--- src/rtl/decode_pkg.sv ---
// decode_pkg: shared widths and payload layouts for the decode input stage.
//   - Lane payload: pc, fid, instruction, predictor pattern/taken/hit and
//     predicted target. One lane_payload_t per fetch lane (108 bits).
//   - Writeback payload: wb_en plus the wb_rest_t fields. wb_en is kept
//     separate from the rest because it is the only reset writeback bit.
package decode_pkg;

  localparam int FID_W      = 8;
  localparam int ROB_W      = 4;
  localparam int BP_PAT_W   = 2;
  localparam int CMTDELAY_W = 4;

  localparam int LANE_PAYLOAD_W = 32 + FID_W + 32 + BP_PAT_W + 1 + 1 + 32;

  typedef struct packed {
    logic [31:0]         pc;
    logic [FID_W-1:0]    fid;
    logic [31:0]         data;
    logic [BP_PAT_W-1:0] bp_pattern;
    logic                bp_taken;
    logic                bp_hit;
    logic [31:0]         bp_target;
  } lane_payload_t;

  localparam int WB_REST_W = 3 + ROB_W + CMTDELAY_W + FID_W + 32 + 32 + BP_PAT_W;
  localparam int WB_PAYLOAD_W = 1 + WB_REST_W;

  typedef struct packed {
    logic                  lsmiss;
    logic                  bco_valid;
    logic                  bco_taken;
    logic [ROB_W-1:0]      dst_rob;
    logic [CMTDELAY_W-1:0] cmtdelay;
    logic [FID_W-1:0]      fid;
    logic [31:0]           value;
    logic [31:0]           bco_target;
    logic [BP_PAT_W-1:0]   bco_pattern;
  } wb_rest_t;

endpackage

--- src/rtl/pipe_skid_buf.sv ---
// pipe_skid_buf: generic 2-entry (main + skid) valid/ready register stage.
// Ports:
//   clk, resetn   clock, synchronous active-low reset (valids only)
//   flush         clears both entries next cycle; a push this cycle is lost
//   in_valid/in_ready/in_data     upstream handshake
//   out_valid/out_ready/out_data  downstream handshake
// in_ready is taken straight from the skid valid flop, so there is no
// combinational path from out_ready to in_ready.
module pipe_skid_buf #(
  parameter int DATA_W = 8
) (
  input  logic              clk,
  input  logic              resetn,
  input  logic              flush,
  input  logic              in_valid,
  output logic              in_ready,
  input  logic [DATA_W-1:0] in_data,
  output logic              out_valid,
  input  logic              out_ready,
  output logic [DATA_W-1:0] out_data
);

  logic              main_vld_q, main_vld_d;
  logic              skid_vld_q, skid_vld_d;
  logic [DATA_W-1:0] main_data_q, main_data_d;
  logic [DATA_W-1:0] skid_data_q, skid_data_d;
  logic              push, pop;

  assign in_ready  = ~skid_vld_q;
  assign out_valid = main_vld_q;
  assign out_data  = main_data_q;

  assign push = in_valid & in_ready;
  assign pop  = main_vld_q & out_ready;

  always_comb begin
    main_vld_d  = main_vld_q;
    skid_vld_d  = skid_vld_q;
    main_data_d = main_data_q;
    skid_data_d = skid_data_q;
    if (skid_vld_q) begin
      // in_ready is low, so no push can arrive; only drain skid into main.
      if (pop) begin
        main_data_d = skid_data_q;
        skid_vld_d  = 1'b0;
      end
    end else if (!main_vld_q || pop) begin
      main_vld_d = push;
      if (push) main_data_d = in_data;
    end else if (push) begin
      skid_vld_d  = 1'b1;
      skid_data_d = in_data;
    end
    if (flush) begin
      main_vld_d = 1'b0;
      skid_vld_d = 1'b0;
    end
  end

  always_ff @(posedge clk) begin
    if (!resetn) begin
      main_vld_q <= 1'b0;
      skid_vld_q <= 1'b0;
    end else begin
      main_vld_q <= main_vld_d;
      skid_vld_q <= skid_vld_d;
    end
  end

  always_ff @(posedge clk) begin
    main_data_q <= main_data_d;
    skid_data_q <= skid_data_d;
  end

endmodule

--- src/rtl/decode_pipe_regs.sv ---
// decode_pipe_regs: fetch-to-decode input register stage.
// Ports:
//   clk, resetn          clock, synchronous active-low reset
//   snoop_hit            starts a SNOOP_HOLD-cycle flush window
//   bco_valid            branch-commit override, flushes this cycle
//   i_* / i_ready        LANES-wide fetch bundle in (valid is a lane mask)
//   o_* / o_ready        registered bundle out to DECODE
//   i_wb_* / o_wb_*      WB_CH writeback channels, registered (WB_DFF=1)
//                        or passed through (WB_DFF=0); never flushed
module decode_pipe_regs
  import decode_pkg::*;
#(
  parameter int LANES      = 2,
  parameter int WB_CH      = 2,
  parameter int SNOOP_HOLD = 2,
  parameter int WB_DFF     = 1
) (
  input  logic                     clk,
  input  logic                     resetn,
  input  logic                     snoop_hit,
  input  logic                     bco_valid,
  input  logic [LANES-1:0]         i_valid,
  output logic                     i_ready,
  input  logic [32*LANES-1:0]      i_pc,
  input  logic [32*LANES-1:0]      i_data,
  input  logic [32*LANES-1:0]      i_bp_target,
  input  logic [8*LANES-1:0]       i_fid,
  input  logic [2*LANES-1:0]       i_bp_pattern,
  input  logic [LANES-1:0]         i_bp_taken,
  input  logic [LANES-1:0]         i_bp_hit,
  output logic [LANES-1:0]         o_valid,
  input  logic                     o_ready,
  output logic [32*LANES-1:0]      o_pc,
  output logic [32*LANES-1:0]      o_data,
  output logic [32*LANES-1:0]      o_bp_target,
  output logic [8*LANES-1:0]       o_fid,
  output logic [2*LANES-1:0]       o_bp_pattern,
  output logic [LANES-1:0]         o_bp_taken,
  output logic [LANES-1:0]         o_bp_hit,
  input  logic [WB_CH-1:0]         i_wb_en,
  input  logic [WB_CH-1:0]         i_wb_lsmiss,
  input  logic [WB_CH-1:0]         i_wb_bco_valid,
  input  logic [WB_CH-1:0]         i_wb_bco_taken,
  input  logic [4*WB_CH-1:0]       i_wb_dst_rob,
  input  logic [4*WB_CH-1:0]       i_wb_cmtdelay,
  input  logic [8*WB_CH-1:0]       i_wb_fid,
  input  logic [32*WB_CH-1:0]      i_wb_value,
  input  logic [32*WB_CH-1:0]      i_wb_bco_target,
  input  logic [2*WB_CH-1:0]       i_wb_bco_pattern,
  output logic [WB_CH-1:0]         o_wb_en,
  output logic [WB_CH-1:0]         o_wb_lsmiss,
  output logic [WB_CH-1:0]         o_wb_bco_valid,
  output logic [WB_CH-1:0]         o_wb_bco_taken,
  output logic [4*WB_CH-1:0]       o_wb_dst_rob,
  output logic [4*WB_CH-1:0]       o_wb_cmtdelay,
  output logic [8*WB_CH-1:0]       o_wb_fid,
  output logic [32*WB_CH-1:0]      o_wb_value,
  output logic [32*WB_CH-1:0]      o_wb_bco_target,
  output logic [2*WB_CH-1:0]       o_wb_bco_pattern
);

  // Lane mask rides in the buffer above the lane payloads.
  localparam int BUF_W = LANES * LANE_PAYLOAD_W + LANES;
  localparam int CNT_W = (SNOOP_HOLD > 1) ? $clog2(SNOOP_HOLD) : 1;

  logic [CNT_W-1:0] snoop_cnt_q, snoop_cnt_d;
  logic             flush;

  // Counter holds the remaining flush cycles after the snoop_hit cycle.
  always_comb begin
    snoop_cnt_d = snoop_cnt_q;
    if (snoop_hit)                snoop_cnt_d = CNT_W'(SNOOP_HOLD - 1);
    else if (snoop_cnt_q != '0)   snoop_cnt_d = snoop_cnt_q - 1'b1;
  end

  always_ff @(posedge clk) begin
    if (!resetn) snoop_cnt_q <= '0;
    else         snoop_cnt_q <= snoop_cnt_d;
  end

  assign flush = snoop_hit | (snoop_cnt_q != '0) | bco_valid;

  lane_payload_t [LANES-1:0] in_lanes, out_lanes;
  logic [LANES-1:0]          out_mask;
  logic [BUF_W-1:0]          buf_in, buf_out;
  logic                      main_valid;

  for (genvar l = 0; l < LANES; l++) begin : g_lane
    assign in_lanes[l] = '{pc:         i_pc[32*l +: 32],
                           fid:        i_fid[8*l +: 8],
                           data:       i_data[32*l +: 32],
                           bp_pattern: i_bp_pattern[2*l +: 2],
                           bp_taken:   i_bp_taken[l],
                           bp_hit:     i_bp_hit[l],
                           bp_target:  i_bp_target[32*l +: 32]};
    assign o_pc[32*l +: 32]        = out_lanes[l].pc;
    assign o_fid[8*l +: 8]         = out_lanes[l].fid;
    assign o_data[32*l +: 32]      = out_lanes[l].data;
    assign o_bp_pattern[2*l +: 2]  = out_lanes[l].bp_pattern;
    assign o_bp_taken[l]           = out_lanes[l].bp_taken;
    assign o_bp_hit[l]             = out_lanes[l].bp_hit;
    assign o_bp_target[32*l +: 32] = out_lanes[l].bp_target;
  end

  assign buf_in                = {i_valid, in_lanes};
  assign {out_mask, out_lanes} = buf_out;
  assign o_valid               = main_valid ? out_mask : '0;

  pipe_skid_buf #(.DATA_W(BUF_W)) u_skid (
    .clk       (clk),
    .resetn    (resetn),
    .flush     (flush),
    .in_valid  (|i_valid),
    .in_ready  (i_ready),
    .in_data   (buf_in),
    .out_valid (main_valid),
    .out_ready (o_ready),
    .out_data  (buf_out)
  );

  wb_rest_t [WB_CH-1:0] wb_rest_in, wb_rest_out;
  logic     [WB_CH-1:0] wb_en_out;

  for (genvar c = 0; c < WB_CH; c++) begin : g_wb
    assign wb_rest_in[c] = '{lsmiss:      i_wb_lsmiss[c],
                             bco_valid:   i_wb_bco_valid[c],
                             bco_taken:   i_wb_bco_taken[c],
                             dst_rob:     i_wb_dst_rob[4*c +: 4],
                             cmtdelay:    i_wb_cmtdelay[4*c +: 4],
                             fid:         i_wb_fid[8*c +: 8],
                             value:       i_wb_value[32*c +: 32],
                             bco_target:  i_wb_bco_target[32*c +: 32],
                             bco_pattern: i_wb_bco_pattern[2*c +: 2]};

    if (WB_DFF != 0) begin : g_reg
      logic [WB_PAYLOAD_W-1:0] wb_d, wb_q;
      always_comb wb_d = {i_wb_en[c], wb_rest_in[c]};
      // Only the enable bit is reset; the payload bits are don't-care while en=0.
      always_ff @(posedge clk) begin
        wb_q[WB_REST_W-1:0] <= wb_d[WB_REST_W-1:0];
        if (!resetn) wb_q[WB_PAYLOAD_W-1] <= 1'b0;
        else         wb_q[WB_PAYLOAD_W-1] <= wb_d[WB_PAYLOAD_W-1];
      end
      assign wb_en_out[c]   = wb_q[WB_PAYLOAD_W-1];
      assign wb_rest_out[c] = wb_q[WB_REST_W-1:0];
    end else begin : g_comb
      assign wb_en_out[c]   = i_wb_en[c];
      assign wb_rest_out[c] = wb_rest_in[c];
    end

    assign o_wb_en[c]                = wb_en_out[c];
    assign o_wb_lsmiss[c]            = wb_rest_out[c].lsmiss;
    assign o_wb_bco_valid[c]         = wb_rest_out[c].bco_valid;
    assign o_wb_bco_taken[c]         = wb_rest_out[c].bco_taken;
    assign o_wb_dst_rob[4*c +: 4]    = wb_rest_out[c].dst_rob;
    assign o_wb_cmtdelay[4*c +: 4]   = wb_rest_out[c].cmtdelay;
    assign o_wb_fid[8*c +: 8]        = wb_rest_out[c].fid;
    assign o_wb_value[32*c +: 32]    = wb_rest_out[c].value;
    assign o_wb_bco_target[32*c +: 32] = wb_rest_out[c].bco_target;
    assign o_wb_bco_pattern[2*c +: 2]  = wb_rest_out[c].bco_pattern;
  end

endmodule

--- config.mk ---
export PLATFORM = asap7
export DESIGN_NAME = decode_pipe_regs
export DESIGN_NICKNAME = d
export VERILOG_FILES = /design/src/rtl/decode_pkg.sv /design/src/rtl/pipe_skid_buf.sv /design/src/rtl/decode_pipe_regs.sv
export SDC_FILE = /design/constraint.sdc
export NUM_CORES = 1
export LEC_CHECK = 0
export ABC_AREA = 1
export BUFFER_PORTS_ARGS = -buffer_cell BUFx2_ASAP7_75t_R
export CAP_MARGIN = 10
export CORE_AREA = 1 1 26.1 26.3
export CORNER = TC
export CTS_BUF_LIST = BUFx4_ASAP7_75t_R BUFx8_ASAP7_75t_R
export CTS_CLUSTER_SIZE = 24
export DETAILED_ROUTE_END_ITERATION = 10
export DIE_AREA = 0 0 27.1 27.3
export PLACE_DENSITY = 0.88
export SLEW_MARGIN = 20
export SYNTH_ARGS = -nofsm -noshare
export SYNTH_HDL_FRONTEND = slang
export SYNTH_HIERARCHICAL = 1
export SYNTH_MINIMUM_KEEP_SIZE = 0
export SYNTH_SLANG_ARGS = --single-unit
export TNS_END_PERCENT = 20
--- constraint.sdc ---
# times in ps, capacitances in fF
create_clock -name clk -period 380 [get_ports clk]
set_clock_uncertainty 10 [all_clocks]
set_input_delay 38 -clock clk [delete_from_list [all_inputs] [get_ports clk]]
set_output_delay 38 -clock clk [all_outputs]
set_load 10 [all_outputs]
Yosys cells after proc, flatten, opt, wreduce, memory -nomap -nowiden
Cells that the tools add are included.
Word-level totals
  register bits after elaboration: 611
  bits of input ports: 395
  logic and storage cells: 38
Operators by class
  add/sub/neg operators: 1
  equality and inequality tests: 1
  multiplexer cells: 11
  bitwise logic cells: 7
  reductions and logical operators: 9
Operators by type and width (count)
  218-bit 2-to-1 mux: 4
  1-bit 2-to-1 mux: 6
  3-bit AND reduction: 2
  2-bit nonzero test: 2
  2-bit OR reduction: 2
  1-bit inverter: 3
  1-bit bitwise AND: 2
  2-bit 2-to-1 mux: 1
  2-bit != test, second input constant: 1
  1-bit OR: 2
  2-bit AND reduction: 1
  1-bit logical NOT: 1
  1-bit logical OR: 1
  1-bit subtractor, second input constant: 1

Longest topological paths before layout
Gate-level depths: netlist of run 1.
  depth in word-level cells: 5
  mapped depth: 9
  gate-level depth less buffers: 5

Modules after synthesis
Netlist of run 1, hierarchy kept.
By module, submodules not included
  pipe_skid_buf: instances 1, cells an instance 2586, area an instance 308.280 sq um, sequential area each 127.721 sq um
  decode_pipe_regs: instances 1, cells an instance 354, area an instance 58.976 sq um, sequential area each 50.447 sq um

Worst setup path before layout of run 1
No wires, ideal clock.
  path kind: register to register
  from: register u_skid.skid_vld_q
  to: register u_skid.skid_data_q[207]
  setup time: 21.3 ps
  arrival time: 273.8 ps
  data required time: 348.7 ps
  slack: 74.9 ps
  cell stages (with the launch flop): 8
  buffers on the path: 4
  period minus slack after synthesis: 305.1 ps
  path through: DFFHQNx1 BUFx6f AND2x4 BUFx2 BUFx3 BUFx2 AO21x1 OAI21x1
Between the ends
  word-level cells in the longest chain between the ends: 3
Ends and longest elaborated chain
  start: declaration: RTL line pipe_skid_buf.sv:24  | logic skid_vld_q, skid_vld_d;
  start signal: assignment: RTL line pipe_skid_buf.sv:66  | skid_vld_q <= skid_vld_d;
  1-bit inverter (no source line) (*)
  1-bit bitwise AND: RTL line pipe_skid_buf.sv:33  | assign push = in_valid & in_ready;
  3-bit AND reduction (no source line) (*)
  end signal: assignment: RTL line pipe_skid_buf.sv:72  | skid_data_q <= skid_data_d;
  end: declaration: RTL line pipe_skid_buf.sv:26  | logic [DATA_W-1:0] skid_data_q, skid_data_d;
Every way passes the cells marked *; elsewhere a longest branch is shown, timed or not.
A chain may end at the register's enable or synchronous reset.

Worst setup path in the final report of run 1
  from: register u_skid.skid_vld_q
  to: register u_skid.main_data_q[58] (netlist: u_skid/out_data[58])
Between the ends
  word-level cells in the longest chain between the ends: 4
  elaborated cells on any way between the ends: 7
Ends and longest elaborated chain
  1-bit inverter (no source line)
  1-bit bitwise AND: RTL line pipe_skid_buf.sv:33
  2-bit nonzero test (no source line)
  3-bit AND reduction (no source line)
  end signal: assignment: RTL line pipe_skid_buf.sv:71  | main_data_q <= main_data_d;
  end: declaration: RTL line pipe_skid_buf.sv:25  | logic [DATA_W-1:0] main_data_q, main_data_d;
Several ways; a longest one is shown, not always the timed one.

==> results of run 1 <==
## through the flow
step | cells | util | area [sq um] | worst slack, ps | hold WS, ps
detailed placement | 3785 | 0.670 | 422 | 71.2 | 33.7
finish | 5282 | 0.861 | 542 | 19.5 | 0.610
global route | 5282 | 0.861 | 542 | 17.1 | -1.14
floorplan | 2940 | - | 367 | 74.9 | 17.4
CTS | 4689 | 0.791 | 497 | 2.65 | -43.0
global placement | 3785 | 0.670 | 422 | 79.5 | 33.6
## registers in the layout, summed over array words and instances (netlist names)
name                count
u_skid/out_data       218
u_skid/skid_vld_q       1
u_skid/out_valid        1
snoop_cnt_q             1
u_skid/skid_data_q    218
g_wb.g_reg.wb_q       172
## power by group through the flow
stage                     registers [mW]  logic (mW)  clock network [mW]
after CTS                           2.48        1.41                1.58
final                               2.52        1.62                1.66
after global routing                2.52        1.64                1.68
after global placement              2.53        1.25                   0
after floorplan                     2.52        1.01                   0
after detailed placement            2.53        1.26                   0
## tightest hold or removal path, stage by stage
cell     delay [ps]
BUFx2            15
INVx2             7
NAND3x2           9
INVx1             7
NAND2x1          13
AOI21x1          10
BUFx2            18
## worst max path at each step
stage | startpoint | endpoint | slack, ps | cells past startpoint
floorplan | u_skid/skid_vld_q$_SDFF_PP0_ | u_skid/skid_data_q[207]$_DFFE_PP_ | 75 | 7
global placement | u_skid/skid_vld_q$_SDFF_PP0_ | u_skid/out_data[66]$_DFFE_PP_ | 79 | 6
detailed placement | u_skid/skid_vld_q$_SDFF_PP0_ | u_skid/out_data[77]$_DFFE_PP_ | 71 | 6
CTS | u_skid/skid_vld_q$_SDFF_PP0_ | i_ready | 3 | 3
global route | u_skid/skid_vld_q$_SDFF_PP0_ | i_ready | 17 | 3
finish | u_skid/skid_vld_q$_SDFF_PP0_ | u_skid/out_data[58]$_DFFE_PP_ | 19 | 6
## logic make-up (layout without fill, tap and decap cells)
family	Yosys count	in the layout	share of synthesized area
compound gates	658	658	0.192
buf+inv	783	2939	0.111
flops	611	611	0.485
simple gates	888	888	0.212
## layer usage
metal  GRT usage  wire [um]
M2         0.351       3870
M3         0.393       7470
M4        0.0873       2860
M5        0.0697       1370
M6       0.00101         28
M7             0         12
## placed cells by master, fill, tap and decap left out, types with 2 or more instances in the layout
cell type  netlist  layout
AND2x4           2       2
AO21x1         219     219
BUFx8            0      90
BUFx6f          13      23
OAI21x1        437     437
NOR2x1           3       3
BUFx4            0      22
INVx3            1       4
DFFHQNx1       611     610
BUFx24           0       3
BUFx2          139    2156
INVx2            2       6
NAND2x1        876     876
INVx1          611     611
BUFx10           0       2
BUFx3            7      19
AOI21x1          2       2
AND2x2           4       4
## layout make-up
cell class	count	area, sq um	share of cell area
clock inverter	10	1.01	0.00186
tap	186	5.42	0.0100
sequential	611	178	0.329
inverter	614	26.9	0.0497
timing repair buffer	2204	164	0.303
clock buffer	111	17.8	0.0329
multi-input combinational	1546	148	0.274
## timing repair
| item | in CTS | in global routing |
|---|---|---|
| setup endpoints to repair | 1 | 1 |
| gates resized for setup | 1 | 1 |
| hold buffers | 783 | 589 |
| endpoints found under the hold margin | 611 | 321 |
| setup buffers | 0 | 1 |
==> metrics, run 1 <==
status=finished, final reports clean; H-tree Lvls=3; die area=740 sq um; reg2reg setup slack=just under 20 ps; diodes inserted=0; power consumption=slightly below 6 mW; final hold violations=0; internal power=about 3.8 mW; DIE HEIGHT=around 27 um; WL final=roughly 16,000 um; CP required=approximately 460 ps; port bufs=roughly 800; Synth Net Count=3,335; clk buf depth=3; Worst Max-Slew Pin Slew=~280 ps; CP Cell Sequence=BUFx3 > BUFx6f > NAND2x1 > OAI21x1 > NAND2x1 > NAND2x1; first-pass GRT wire length=roughly 17,000 um; Tightest Hold Check Type=input pin to register; unrepaired setup endpoints after global routing=no; top post-synthesis cells by count=NAND2x1 (876), DFFHQNx1 (611), INVx1 (611), OAI21x1 (437), AO21x1 (219); FF-to-FF path depth=6; post-route clock period utilization=0.949; crit path kind=register to register; Synth top area share=0.485; Startpoint Class=register; Peak VDD IR=0.00494 V; CP Capture Type=register; Die Wd=around 27 um; end of the worst register-to-register path=u_skid/out_data[58]$_DFFE_PP_; total congestion overflow=0; CTS tree=done; worst-path fanout max=74; Mapped Area=around 370 sq um; drt drc=0; total CTS buffers=70; routability cong.=between 0.5 and 0.6; fin crit period=361 ps; power per cell area=~11,000 nW/um^2; core area=approximately 630 sq um; ANT nets after route=0; Final nets=between 5,000 and 6,000; Clock Pin Slew Worst Setup and Hold Paths=~16 ps; DR WL/cell=approximately 3.0 um; Static Leak=437 nW; Setup TNS=0 ps; top-count cell post-synth=NAND2x1; Synthesis Warnings=33; std cell rows=between 90 and 100; f_max=~2.8 GHz; Yosys reg bits=just over 600; worst min-delay path endpoint=u_skid/skid_vld_q$_SDFF_PP0_; clock latency on the worst-skew pair=approximately 93 ps; clk root buf=BUFx8; Bufs and invs on worst path=2; Distinct cells, synth=18; Seq/Total Area, Yosys=0.485; Synth area leader=DFFHQNx1; Filler Cell Count=around 1,400; hold path cells=7; fraction of power spent switching nets=0.339; clk sinks=611; total I/O pin count=786; P&R area growth vs syn=47.5%; Critical-path top delay cell=DFFHQNx3; sequential power share=0.434; Max Slew Vio Count=0; Initial Utilization=0.584; Vias/cell=between 7 and 8; crit path DAT=~440 ps; Slew Limit Headroom=0.134; Psw=between 1.5 and 2 mW; worst r2r src=u_skid/skid_vld_q$_SDFF_PP0_; gr usage total=0.184; Mapped Cells=just under 3,000; maxcap violations=0; largest stage delay on the critical path=about 69 ps; Area contributors post-synth=DFFHQNx1 (49%), NAND2x1 (21%), OAI21x1 (14%); dominant synthesized flop cell=DFFHQNx1; DPL Wire Length=6200 um; CP top delay family=simple AND/OR/NAND/NOR gates; Comb power frac=0.280; pin count of the biggest net entering global routing=119; vias in the first global route=31,059; count of final setup violators=0; total number of vias=38,642; asr flop ratio synth=0; Hold Startpoint=bco_valid; share of layout cells above drive strength 1=0.459; router iterations before antenna repair=5; Mean Syn Cell Area=0.125 sq um; clock network power share=0.286; most frequent CP cell=NAND2x1; initial drt markers=853
(Power assumes the default switching activity.)
==> inputs of run 2 (changes only) <==
--- a/config.mk
+++ b/config.mk
@@ -15,6 +15,7 @@
 export DETAILED_ROUTE_END_ITERATION = 10
 export DIE_AREA = 0 0 27.1 27.3
 export PLACE_DENSITY = 0.88
+export SETUP_SLACK_MARGIN = 50.0
 export SLEW_MARGIN = 20
 export SYNTH_ARGS = -nofsm -noshare
 export SYNTH_HDL_FRONTEND = slang
==> metrics, run 2 (synthesized netlist as in run 1, its figures left out) <==
status=finished, violations left; failing checks=negative hold slack, max-slew violations; port bufs=785; most frequent cells in the layout=BUFx2 (2,154), NAND2x1 (849), INVx1 (611); share of layout cells above drive strength 1=0.464; CTS tree=done; diodes inserted=0; worst-path fanout max=around 120; unrepaired setup endpoints after global routing=yes; most common cell after layout, fill and taps aside=BUFx2; crit path kind=register to register; DPL Wire Length=a little over 6000 um; post-route clock period utilization=0.982; Startpoint Class=register; Hold Startpoint=bco_valid; clk buf depth=3; Vias/cell=approximately 7.3; Die Wd=27.1 um; WL final=~16,000 um; clk sinks=around 600; ANT nets after route=0; f_max=2.68 GHz; pin count of the biggest net entering global routing=between 100 and 150; Filler Cell Count=1,472; clk root buf=BUFx8; Max Slew Vio Count=54; Final nets=~5,400; final worst setup slack=between 6 and 7 ps; DR WL/cell=around 3.0 um; die area=between 700 and 800 sq um; worst r2r src=u_skid/skid_vld_q$_SDFF_PP0_; P&R area growth vs syn=47.9%; fin crit period=about 370 ps; gr usage total=0.184; dpl ws=71.2 ps; hold slack=-0.283 ps; Initial Utilization=0.584; H-tree Lvls=3; Worst Max-Slew Pin Slew=332 ps; std cell rows=between 90 and 100; clock latency on the worst-skew pair=93 ps; DIE HEIGHT=around 27 um; DP Cell Count=roughly 3,800; final hold violations=1; Finished Cell Area=543 sq um; CP Capture Type=register; final non-filler cell total=~5,300; Peak VDD IR=0.00424 V; Static Leak=439 nW; core area=about 630 sq um; dpl cell area=422 sq um; total CTS buffers=70; Slew Limit Headroom=-0.0369; total I/O pin count=about 790; initial drt markers=between 900 and 1,000; count of final setup violators=0; maxcap violations=0; Setup TNS=0 ps; Tightest Hold Check Type=input pin to register; Setup crit start=u_skid/skid_vld_q$_SDFF_PP0_; drt drc=0; total number of vias=between 30,000 and 40,000; vias in the first global route=approximately 31,000; routability cong.=0.596; router iterations before antenna repair=6; CP required=around 440 ps; first-pass GRT wire length=around 17,000 um; Clock Pin Slew Worst Setup and Hold Paths=~16 ps; total congestion overflow=0; power per cell area=between 10,000 and 15,000 nW/um^2; crit path DAT=between 400 and 500 ps
-- run 2: changes by cell type in the layout (fill, tap and decap cells not counted), moves of 2 or more --
cell / before / now
NAND2x1: 876 / 849
NAND2x2: 0 / 27
BUFx2: 2156 / 2154
BUFx24: 3 / 1
BUFx12f: 0 / 2
-- run 2: layout make-up --
cell class / count / area (sq um) / share of cell area
tap: 186 / 5.42 / 0.00999
clock inverter: 10 / 1.01 / 0.00185
clock buffer: 111 / 17.8 / 0.0328
timing repair buffer: 2202 / 164 / 0.302
sequential: 611 / 178 / 0.328
multi-input combinational: 1546 / 150 / 0.276
inverter: 614 / 26.9 / 0.0496
-- run 2: metrics by stage --
step           utilization  power [mW]
3_5_place_dp         0.670        3.79
6_report             0.863        5.81
3_3_place_gp         0.670        3.78
5_1_grt              0.863        5.86
2_1_floorplan            -        3.53
4_1_cts              0.791        5.46
-- run 2: final timing paths --
check | to | slack, ps | cells after the start
hold / removal | u_skid/skid_vld_q$_SDFF_PP0_ | -0.3 | 7
setup reg to reg | u_skid/skid_data_q[112]$_DFFE_PP_ | 7 | 5
hold reg to reg | u_skid/out_data[131]$_DFFE_PP_ | 56 | 3
setup / recovery | u_skid/skid_data_q[112]$_DFFE_PP_ | 7 | 5
-- run 2: routing by layer --
metal	share of wire	track usage	routed length, um
M5	0.086	0.0707	1350
M4	0.19	0.0880	2930
M7	0.0016	0	25
M3	0.47	0.389	7330
M6	0.0037	0.00101	58
M2	0.25	0.352	3920
-- run 2: repair_timing --
action                                 in CTS  in global routing
setup endpoints to repair                   1                 76
setup buffers                               1                  2
endpoints found under the hold margin     611                321
pin swaps                                   0                 26
hold buffers                              783                587
gates resized for setup                     6                 35
-- run 2: worst max-delay path: stages, from the launching register on --
cell and delay, ps:
DFFHQNx3 74, BUFx6f 29, AND2x4 26, BUFx6f 33, AO21x1 64, OAI21x1 13
-- run 2: power by group --
| group | internal, mW | total (mW) | switching (mW) | leakage, nW |
|---|---|---|---|---|
| sequential | 2.31 | 2.52 | 0.208 | 141 |
| combinational | 0.618 | 1.62 | 1.01 | 274 |
| clock | 0.903 | 1.66 | 0.761 | 24.7 |
